File: config.mk
export PLATFORM = asap7
export DESIGN_NAME = rsm_datapath_seq
export DESIGN_NICKNAME = d
export VERILOG_FILES = /design/src/rtl/rsm_datapath_seq.sv
export SDC_FILE = /design/constraint.sdc
export NUM_CORES = 1
export LEC_CHECK = 0
export BUFFER_PORTS_ARGS = -buffer_cell BUFx3_ASAP7_75t_R
export CAP_MARGIN = 30
export CORE_MARGIN = 0.75
export CORE_UTILIZATION = 55
export CORNER = BC
export CTS_CLUSTER_SIZE = 8
export DETAILED_ROUTE_END_ITERATION = 8
export HOLD_SLACK_MARGIN = 6.0
export MAX_ROUTING_LAYER = M5
export PLACE_DENSITY = 0.82
export SLEW_MARGIN = 20
export SYNTH_ARGS = -nofsm -noshare
export SYNTH_HDL_FRONTEND = slang
export SYNTH_SLANG_ARGS = --single-unit
File: constraint.sdc
# times in ps, capacitances in fF
create_clock -name clk -period 400 [get_ports clk]
set_clock_uncertainty 10 [all_clocks]
set_input_delay 80 -clock clk [delete_from_list [all_inputs] [get_ports clk]]
set_output_delay 80 -clock clk [all_outputs]
set_load 2 [all_outputs]
File: src/rtl/rsm_datapath_seq.sv
// Self-sequencing register/shift/ALU datapath: one op per handshake, stepped
// through register read, shift+ALU execute and writeback.
module rsm_datapath_seq #(
  parameter  int WIDTH = 16,
  parameter  int NREGS = 8,
  localparam int AW    = $clog2(NREGS)
) (
  input  logic             clk,
  input  logic             reset_n,
  input  logic             op_valid,
  output logic             op_ready,
  input  logic [1:0]       op_alu,
  input  logic [1:0]       op_shift,
  input  logic             op_asel,
  input  logic             op_bsel,
  input  logic             op_wr,
  input  logic [AW-1:0]    op_rn,
  input  logic [AW-1:0]    op_rm,
  input  logic [AW-1:0]    op_rd,
  input  logic [WIDTH-1:0] op_imm,
  output logic             done,
  output logic [WIDTH-1:0] result,
  output logic [2:0]       status,
  input  logic [AW-1:0]    dbg_rnum,
  output logic [WIDTH-1:0] dbg_rdata
);

  // state | meaning
  // IDLE  | waiting for an op, op_ready high
  // RDA   | A <= R[rn]
  // RDB   | B <= R[rm]
  // EXEC  | result/status <= ALU(Ain, Bin)
  // WB    | optional R[rd] <= result, done pulse
  typedef enum logic [2:0] {IDLE, RDA, RDB, EXEC, WB} state_t;

  state_t state_q, state_d;

  logic [1:0]       alu_q, shift_q;
  logic             asel_q, bsel_q, wr_q;
  logic [AW-1:0]    rn_q, rm_q, rd_q;
  logic [WIDTH-1:0] imm_q;
  logic [WIDTH-1:0] a_q, b_q, result_q;
  logic [2:0]       status_q;
  logic [WIDTH-1:0] rf_q [NREGS];

  logic [WIDTH-1:0] a_in, b_sh, b_in, alu_res;
  logic             ovf;

  always_comb begin
    state_d  = state_q;
    op_ready = 1'b0;
    done     = 1'b0;
    case (state_q)
      IDLE: begin
        op_ready = 1'b1;
        if (op_valid) state_d = RDA;
      end
      RDA:  state_d = RDB;
      RDB:  state_d = EXEC;
      EXEC: state_d = WB;
      WB: begin
        done    = 1'b1;
        state_d = IDLE;
      end
      default: state_d = IDLE;
    endcase
  end

  always_comb begin
    a_in = asel_q ? '0 : a_q;
    case (shift_q)
      2'b01:   b_sh = {b_q[WIDTH-2:0], 1'b0};
      2'b10:   b_sh = {1'b0, b_q[WIDTH-1:1]};
      2'b11:   b_sh = {b_q[WIDTH-1], b_q[WIDTH-1:1]};
      default: b_sh = b_q;
    endcase
    b_in    = bsel_q ? imm_q : b_sh;
    alu_res = '0;
    ovf     = 1'b0;
    case (alu_q)
      2'b00: begin
        alu_res = a_in + b_in;
        ovf = (a_in[WIDTH-1] == b_in[WIDTH-1]) && (alu_res[WIDTH-1] != a_in[WIDTH-1]);
      end
      2'b01: begin
        alu_res = a_in - b_in;
        ovf = (a_in[WIDTH-1] != b_in[WIDTH-1]) && (alu_res[WIDTH-1] != a_in[WIDTH-1]);
      end
      2'b10:   alu_res = a_in & b_in;
      default: alu_res = ~b_in;
    endcase
  end

  always_ff @(posedge clk or negedge reset_n) begin
    if (!reset_n) begin
      state_q  <= IDLE;
      alu_q    <= '0;
      shift_q  <= '0;
      asel_q   <= 1'b0;
      bsel_q   <= 1'b0;
      wr_q     <= 1'b0;
      rn_q     <= '0;
      rm_q     <= '0;
      rd_q     <= '0;
      imm_q    <= '0;
      a_q      <= '0;
      b_q      <= '0;
      result_q <= '0;
      status_q <= '0;
    end else begin
      state_q <= state_d;
      case (state_q)
        IDLE: if (op_valid) begin
          alu_q   <= op_alu;
          shift_q <= op_shift;
          asel_q  <= op_asel;
          bsel_q  <= op_bsel;
          wr_q    <= op_wr;
          rn_q    <= op_rn;
          rm_q    <= op_rm;
          rd_q    <= op_rd;
          imm_q   <= op_imm;
        end
        RDA:  a_q <= rf_q[rn_q];
        RDB:  b_q <= rf_q[rm_q];
        EXEC: begin
          result_q <= alu_res;
          status_q <= {ovf, alu_res[WIDTH-1], (alu_res == '0)};
        end
        default: ;
      endcase
    end
  end

  // Writeback reads result_q, so rd may alias rn/rm without hazard.
  always_ff @(posedge clk or negedge reset_n) begin
    if (!reset_n) begin
      for (int i = 0; i < NREGS; i++) rf_q[i] <= '0;
    end else if (state_q == WB && wr_q) begin
      rf_q[rd_q] <= result_q;
    end
  end

  assign result    = result_q;
  assign status    = status_q;
  assign dbg_rdata = rf_q[dbg_rnum];

endmodule
==> results.sh, run 1 <==
export IMPL_m3_length_mm=2.989
export IMPL_numCtsBuffers=30
export IMPL_period_share=0.9735
export IMPL_final_cells=2310
export IMPL_drive_above_1_share=0.3299
export IMPL_cts_repair_resized=0
export IMPL_leakage_nw=143.2
export IMPL_tns_ps=0
export IMPL_die_area_um2=492.1
export IMPL_power_mw=6.952
export IMPL_syn_inst=1885
export IMPL_via_per_inst=8.181
export IMPL_grt_pass1_wl_mm=9.128
export IMPL_maxSlewHeadroom=0.1977
export IMPL_critPathArrivalTime_ps=442
export IMPL_io_buffers=74
export IMPL_cp_start_kind="flop"
export IMPL_pre_cts_ws_ps=2.688
export IMPL_r2r_slack_ps=11
export IMPL_final_area_um2=258.5
export IMPL_diodes=0
export IMPL_critPathRequiredTime_ps=453
export IMPL_most_common_layout_cells="330 x NAND2x1, 213 x DFFASRHQNx1, 213 x TIEHIx1"
export IMPL_postPlaceCellArea_um2=250.1
export IMPL_nets=2197
export IMPL_io_pins=75
export IMPL_async_flop_share=1.000
export IMPL_synth_ff_type="DFFASRHQNx1"
export IMPL_ant_nets=0
export IMPL_peakVddDrop_uv=10890
export IMPL_p_per_area_nw_per_um2=26890
export IMPL_mostFrequentLayoutCell="NAND2x1"
export IMPL_h_tree_depth=1
export IMPL_yosys_warnings=1
export IMPL_die_h_um=22.18
export IMPL_setup_viol=0
export IMPL_drt_m2_wl_mm=1.960
export IMPL_max_cap_violations=0
export IMPL_worstMarginPinSlew_ps=256.8
export IMPL_gp_congestion=0.6556
export IMPL_first_global_vias=16350
export IMPL_ys_seq_elements=213
export IMPL_wl_m4_um=983
export IMPL_final_max_slew_violation_count=0
export IMPL_dp_cells=2240
export IMPL_num_vias=18899
export IMPL_clk_pin_slew_worst_paths_ps=11
export IMPL_rows=76
export IMPL_synth_area_per_cell_um2=0.1248
export IMPL_dp_hpwl_mm=4.143
export IMPL_syn_area_um2=235.3
export IMPL_ys_seq_area_frac=0.3431
export IMPL_wl_mm=6.071
export IMPL_clkSinkCount=213
export IMPL_status="finished, final reports clean"
export IMPL_wire_per_inst_um=2.628
export IMPL_core_area_um2=423.3
export IMPL_hp_class="in -> reg"
export IMPL_drt_pass1_iterations=4
export IMPL_clock_latency_ps=80
export IMPL_cts_path_max_buffers=3
export IMPL_overflow=0
export IMPL_drt_iter0_markers=521
export IMPL_clockRootBuffer="BUFx4"
export IMPL_die_w_um=22.18
export IMPL_cp_end_kind="flop"
export IMPL_start_util=0.5559
export IMPL_tritoncts="built"
export IMPL_cp_max_fo=12
export IMPL_grt_max_degree=82
export IMPL_fmax_mhz=2568
export IMPL_fin_ws_ps=10.61
export IMPL_fin_crit_ps=389.4
export IMPL_hold_violations=0
export IMPL_rsz0062_at_grt="no"
export IMPL_criticalPathCategory="reg -> reg"
export IMPL_drc=0
export IMPL_syn_to_final_growth_pct=9.864
export IMPL_gr_usage_all_layers=0.1927
export IMPL_synth_distinct_cells=46
[cells in the mapped netlist (6+ instances only)]
cell,instances,share of area
OA21x2,209,0.091
AOI211x1,11,0.0082
MAJx2,23,0.013
XNOR2x2,26,0.018
OAI21x1,12,0.0059
NOR2x1,136,0.051
AND2x2,54,0.020
OR2x2,17,0.0063
AND4x1,11,0.0048
NOR3x1,9,0.0061
AND3x1,41,0.015
OR3x1,71,0.026
NAND2x1,330,0.12
BUFx2,122,0.038
AO221x1,12,0.0074
INVx1,156,0.029
OA211x2,169,0.084
AOI21x1,13,0.0064
DFFASRHQNx1,213,0.34
OR4x1,6,0.0026
AO21x1,194,0.072
[critical path: stages (launching register included)]
cell         delay [ps]
DFFASRHQNx1          47
BUFx3                19
INVx3                12
BUFx3                26
AO21x1               18
OA21x2               25
XNOR2x2              33
OR2x2                21
OR3x1                21
OA211x2              27
AO22x1               24
AO21x1               20
NOR3x1               15
AND5x1               31
AO32x2               21
[layout make-up]
type	instances	area [µm²]
Timing Repair Buffer	165	14.70
Tap cell	152	4.432
Clock buffer	32	5.278
Inverter	159	7.013
Multi-Input combinational cell	1375	136.7
Tie cell	213	9.317
Clock inverter	1	0.3499
Sequential cell	213	80.74
Fill cell	2142	164.8
[through the flow]
step	hold slack, ps	util
global route	7.228	0.6108
floorplan	28.08	-
finish	12.49	0.6108
global placement	37.92	0.5903
detailed placement	37.72	0.5908
CTS	8.723	0.6100
[where the power goes]
part,total (mW),switching [mW],leakage [nW],internal (mW)
clock,0.631,0.288,4.65,0.343
combinational,4.75,2.44,116,2.31
sequential,1.57,0.392,23.0,1.18
total,6.95,3.12,143,3.83
[flip-flops by register name (all words and copies together), names as in the netlist]
name and flops:
rf_q 128, a_q 16, b_q 16, imm_q 16
result 15, rd_q 3, rm_q 3, rn_q 3
state_q 3, status 3, alu_q 2, shift_q 2
asel_q 1, bsel_q 1, wr_q 1
[metal layers]
metal,track usage,share of wire,vias to the layer above
M1,-,-,6741
M2,0.3536,0.32,10341
M3,0.3049,0.49,1696
M4,0.04270,0.16,121
M5,0.02127,0.023,0
M6,-,0,0
M7,-,0,-
[kinds of logic (layout without fill, tap and decap cells)]
kind of cell	count (synthesis)	in the layout	share of synthesized area
compound gates	638	638	0.2873
flops	213	213	0.3431
buf+inv	296	357	0.07577
fa+ha+maj	25	25	0.01456
other cells	1	213	0.0001859
simple gates	683	683	0.2593
xor+xnor	29	29	0.01976
[what timing repair did]
action | 4_1_cts | 5_1_grt
setup buffers | 1 | 3
endpoints found under the hold margin | 44 | 0
pin swaps | 0 | 1
endpoints found under the setup margin | 1 | 1
hold buffers | 33 | 0
[path summary, 6_finish.rpt]
check | from | to | cells past startpoint
min in group asynchronous | reset_n | b_q[8] | 2
worst min register to register | rf_q[73] | rf_q[73] | 2
worst max-delay path | bsel_q | status[0] | 14
max in group asynchronous | reset_n | status[2] | 3
worst max register to register | bsel_q | status[0] | 14
worst min-delay path | op_valid | state_q[0] | 2
No activity file was read; power rests on OpenSTA's default activity.
==> run 2, diff against run 1 <==
MAX_ROUTING_LAYER = not set   (was M5)
==> run 2 against run 1 <==
Compared with the run above: largest power group unchanged; critical path depth grew 1; cell count about the same; maximum frequency decreased by 0.40%; wire length is 0.38% lower; register-to-register slack got worse by 2 ps; utilization is 0.062 points lower; combinational power about the same; hold slack got worse by 0.31 ps; setup slack got worse by 1.6 ps; sequential power hardly changed; global-route usage decreased by 4.6 points; power fell by 0.35%; largest cell class unchanged.
==> results.sh, run 2 (synthesis gave the netlist of run 1 again) <==
export IMPL_status="finished, final reports clean"
export IMPL_gr_usage_all_layers=0.1469
export IMPL_wire_per_inst_um=2.619
export IMPL_cp_max_fo=4
export IMPL_cts_repair_resized=0
export IMPL_final_cells=2309
export IMPL_via_per_inst=8.184
export IMPL_grt_max_degree=82
export IMPL_ant_nets=0
export IMPL_tns_ps=0
export IMPL_fin_crit_ps=391.0
export IMPL_h_tree_depth=1
export IMPL_r2r_cells=15
export IMPL_hp_class="in -> reg"
export IMPL_criticalPathCategory="reg -> reg"
export IMPL_dp_hpwl_mm=4.144
export IMPL_maxUsedRoutingLayer="M7"
export IMPL_cp_start_kind="flop"
export IMPL_rsz0062_at_grt="no"
export IMPL_overflow=0
export IMPL_holdCritStartpoint="op_valid"
export IMPL_io_buffers=74
export IMPL_cts_path_max_buffers=3
export IMPL_period_share=0.9774
export IMPL_tritoncts="built"
export IMPL_largest_reg_flops=128
export IMPL_core_area_um2=423.3
export IMPL_wl_m4_mm=1.022
export IMPL_maxSlewHeadroom=0.2513
export IMPL_drt_iter0_markers=525
export IMPL_leakage_nw=142.9
export IMPL_fill_cells=2185
export IMPL_drt_m2_wl_mm=1.916
export IMPL_clockRootBuffer="BUFx4"
export IMPL_first_global_vias=16252
export IMPL_die_w_um=22.18
export IMPL_io_pins=75
export IMPL_hold_end="state_q[0]"
export IMPL_cp_end_kind="flop"
export IMPL_max_cap_violations=0
export IMPL_diodes=0
export IMPL_hold_violations=0
export IMPL_wl_mm=6.048
export IMPL_clock_latency_ps=81
export IMPL_timing_rr_start="bsel_q"
export IMPL_most_common_layout_cells="330 x NAND2x1, 213 x DFFASRHQNx1, 213 x TIEHIx1"
export IMPL_nets=2195
export IMPL_clkSinkCount=213
export IMPL_pre_cts_ws_ps=4.046
export IMPL_critPathRequiredTime_ps=452
export IMPL_die_area_um2=492.1
export IMPL_seq_area_um2=80.74
export IMPL_setup_viol=0
export IMPL_multi_input_area_um2=136.7
export IMPL_drc=0
export IMPL_p_per_area_nw_per_um2=26820
export IMPL_numCtsBuffers=30
export IMPL_m3_length_mm=2.981
export IMPL_drive_above_1_share=0.3296
export IMPL_final_max_slew_violation_count=0
export IMPL_whs_path_depth=2
export IMPL_rows=76
export IMPL_mostFrequentLayoutCell="NAND2x1"
export IMPL_num_vias=18898
export IMPL_drt_pass1_iterations=5
export IMPL_die_h_um=22.18
export IMPL_start_util=0.5559
export IMPL_gp_congestion=0.5845
export IMPL_worstMarginPinSlew_ps=239.6
export IMPL_fmax_mhz=2558
export IMPL_critPathArrivalTime_ps=443
export IMPL_reg2reg_to="status[0]"
export IMPL_grt_pass1_wl_mm=9.093
export IMPL_largest_register="rf_q"
export IMPL_dp_cells=2240
export IMPL_fin_ws_ps=9.046
export IMPL_syn_to_final_growth_pct=9.752
export IMPL_r2r_slack_ps=9
export IMPL_clk_pin_slew_worst_paths_ps=11
export IMPL_peakVddDrop_uv=10540
[run 2: cell types whose count changed in the layout (fill, tap and decap cells not counted)]
cell    delta
BUFx6f     -1
BUFx8      -1
BUFx2      +2
BUFx3      -1
[run 2: worst max path at each step]
stage | from | to | slack, ps
finish | bsel_q | status[0] | 9
detailed placement | bsel_q | status[0] | 4
CTS | bsel_q | status[0] | 0.9
floorplan | shift_q[1] | status[0] | 4
global route | shift_q[1] | status[0] | 0.1
global placement | bsel_q | status[0] | 5
[run 2: repair_timing]
action,CTS,global route
setup buffers,0,2
endpoints found under the hold margin,40,0
hold buffers,33,0
setup endpoints to repair,0,1
[run 2: layout make-up]
cell class / instances / share of cell area
clock buffer: 33 / 0.02032
clock inverter: 1 / 0.001355
inverter: 159 / 0.02715
multi-input combinational: 1375 / 0.5293
sequential: 213 / 0.3126
tap: 152 / 0.01716
tie: 213 / 0.03607
timing repair buffer: 163 / 0.05600
[run 2: worst max-delay path: stages (launching register included)]
cell and delay (ps):
DFFASRHQNx1 42, BUFx3 17, AND2x4 14, OA211x2 27, AOI211x1 31, FAx1 24, INVx1 10, MAJx2 18
MAJx2 20, AO221x1 23, AND2x2 21, AO221x1 23, XNOR2x2 21, OA211x2 20, AND5x1 29, AO32x2 21
[run 2: through the flow]
stage	utilization	power [mW]	hold slack (ps)	cell area, µm²
finish	0.6102	6.928	12.18	258.3
global route	0.6102	7.128	7.786	258.3
CTS	0.6097	6.859	9.212	258.1
detailed placement	0.5908	6.218	37.84	250.1
global placement	0.5903	6.155	37.90	249.9
floorplan	-	5.616	28.08	244.6
[run 2: where the power goes]
| part | internal [mW] | switching, mW |
|---|---|---|
| clock | 0.338 | 0.290 |
| sequential | 1.18 | 0.394 |
| combinational | 2.30 | 2.43 |
| total | 3.81 | 3.12 |
[run 2: layer usage]
metal,up-vias,track usage
M4,131,0.04342
M7,-,0
M2,10331,0.3489
M1,6738,-
M3,1694,0.3053
M5,2,0.01962
M6,2,0
==> run 3, diff against run 2 <==
CORE_UTILIZATION = 45   (was 55)
GPL_ROUTABILITY_DRIVEN = 0   (was not set)
PLACE_DENSITY = 0.71   (was 0.82)
==> run 3 against run 2 <==
Compared with the run above: via count rose by 0.24%; die area rose by 21%; hold slack lost 0.17 ps; final area is 2.0% higher; power up 7.0%; count of clock-buffer cells in the layout decreased by 2; setup slack got worse by 0.57 ps.
==> results.sh, run 3 (synthesis gave the netlist of run 1 again) <==
export IMPL_status="finished, final reports clean"
export IMPL_drive_above_1_share=0.3295
export IMPL_ant_nets=0
export IMPL_whs_path_depth=2
export IMPL_most_common_layout_cells="330 x NAND2x1, 213 x DFFASRHQNx1, 213 x TIEHIx1"
export IMPL_drt_iter0_markers=577
export IMPL_p_seq_frac=0.212
export IMPL_cp_max_fo=7
export IMPL_gr_usage_all_layers=0.1265
export IMPL_worstMarginPinSlew_ps=214.1
export IMPL_final_max_slew_violation_count=0
export IMPL_core_area_um2=518.1
export IMPL_fin_crit_ps=391.5
export IMPL_die_w_um=24.37
export IMPL_hold_end="shift_q[1]"
export IMPL_clockRootBuffer="BUFx8"
export IMPL_seq_area_um2=80.74
export IMPL_p_comb_frac=0.645
export IMPL_wl_mm=6.308
export IMPL_die_area_um2=593.8
export IMPL_switching_share=0.4342
export IMPL_io_buffers=74
export IMPL_clk_pin_slew_worst_paths_ps=8
export IMPL_numCtsBuffers=30
export IMPL_setup_viol=0
export IMPL_hp_class="in -> reg"
export IMPL_overflow=0
export IMPL_r2r_slack_ps=8
export IMPL_p_per_area_nw_per_um2=28150
export IMPL_clock_latency_ps=79
export IMPL_drt_pass1_iterations=6
export IMPL_grt_max_degree=82
export IMPL_fmax_mhz=2554
export IMPL_p_sw_mw=3.220
export IMPL_internal_power_mw=4.196
export IMPL_cp_start_kind="flop"
export IMPL_num_vias=18943
export IMPL_io_pins=75
export IMPL_holdCritStartpoint="op_shift[1]"
export IMPL_cts_path_max_buffers=3
export IMPL_drc=0
export IMPL_fin_ws_ps=8.478
export IMPL_power_frac_clock=0.143
export IMPL_fill_cells=2597
export IMPL_hold_violations=0
export IMPL_h_tree_depth=1
export IMPL_clkSinkCount=213
export IMPL_nets=2195
export IMPL_wire_per_inst_um=2.715
export IMPL_timing_rr_start="shift_q[1]"
export IMPL_die_h_um=24.37
export IMPL_largest_reg_flops=128
export IMPL_rsz0062_at_grt="no"
export IMPL_pre_cts_ws_ps=-5.997
export IMPL_max_cap_violations=0
export IMPL_syn_to_final_growth_pct=11.94
export IMPL_mostFrequentLayoutCell="NAND2x1"
export IMPL_criticalPathCategory="reg -> reg"
export IMPL_via_per_inst=8.155
export IMPL_leakage_nw=148.5
export IMPL_dp_hpwl_mm=4.238
export IMPL_cp_end_kind="flop"
export IMPL_start_util=0.4542
export IMPL_first_global_vias=16603
export IMPL_peakVddDrop_uv=10160
export IMPL_rows=84
export IMPL_r2r_cells=15
export IMPL_grt_pass1_wl_mm=9.410
export IMPL_critPathArrivalTime_ps=438
export IMPL_final_cells=2323
export IMPL_multi_input_area_um2=136.7
export IMPL_power_mw=7.416
export IMPL_diodes=0
export IMPL_critPathRequiredTime_ps=447
export IMPL_reg2reg_to="status[0]"
export IMPL_maxSlewHeadroom=0.3310
export IMPL_period_share=0.9788
export IMPL_dp_cells=2250
export IMPL_tritoncts="built"
export IMPL_largest_register="rf_q"
[run 3: cell count changes in the layout (fill, tap and decap cells not counted), sizes merged]
| cell | delta |
|---|---|
| BUF | -2 |
[run 3: metal layers]
layer / GRT usage / routed length (µm) / vias up
M7: 0 / 0 / -
M5: 0.01878 / 133 / 0
M3: 0.2577 / 3093 / 1492
M6: 0 / 0 / 0
M1: - / - / 6736
M4: 0.02757 / 800 / 120
M2: 0.3112 / 2281 / 10595
[run 3: critical path, stage by stage, from the launching register on]
cell and delay (ps):
DFFASRHQNx1 55, INVx2 20, AND3x1 22, AOI211x1 10
BUFx6f 19, BUFx3 14, BUFx3 14, MAJx2 21
MAJx2 22, AOI211x1 22, OA31x2 32, OA211x2 22
AO21x1 14, AND4x1 23, AND5x1 29, AO32x2 21
[run 3: worst max-delay path by stage]
| stage | from | endpoint | slack, ps | depth (start not counted) |
|---|---|---|---|---|
| final | shift_q[1] | status[0] | 8 | 15 |
| after global routing | bsel_q | status[0] | 0.6 | 15 |
| after CTS | shift_q[1] | status[0] | 3 | 14 |
| after detailed placement | shift_q[1] | status[0] | -6 | 13 |
| after global placement | bsel_q | status[0] | 2 | 14 |
| after floorplan | shift_q[1] | status[0] | 4 | 14 |
[run 3: layout make-up]
cell class              instances  area share
clock buffers                  31     0.03576
clock inverters                 1    0.002103
inverters                     159     0.02668
multi-input cells            1375      0.5190
flip-flops and latches        213      0.3065
well taps                     168     0.01860
tie cells                     213     0.03537
repair buffers                163     0.05601
[run 3: power by group through the flow]
stage	combinational [mW]	clock (mW)	sequential, mW
after floorplan	4.11	0	1.50
after global placement	4.61	0	1.58
after detailed placement	4.66	0	1.58
after CTS	4.69	1.06	1.57
after global routing	4.94	1.10	1.60
final	4.78	1.06	1.58
[run 3: per-stage QoR]
stage / hold WS, ps / util / setup TNS [ps] / cell area (µm²)
floorplan: 28.08 / - / 0 / 244.6
global placement: 37.85 / 0.4830 / 0 / 250.2
detailed placement: 36.60 / 0.4830 / -5.997 / 250.2
CTS: 6.001 / 0.5071 / 0 / 262.7
global route: 8.856 / 0.5085 / 0 / 263.4
finish: 12.01 / 0.5085 / 0 / 263.4
[run 3: repair_timing]
| action | in CTS | in global routing |
|---|---|---|
| resized for setup | 1 | 0 |
| hold buffers | 29 | 2 |
| hold endpoints to repair | 29 | 2 |
| endpoints found under the setup margin | 1 | 1 |
| pin swaps | 1 | 4 |
| setup buffers | 4 | 6 |
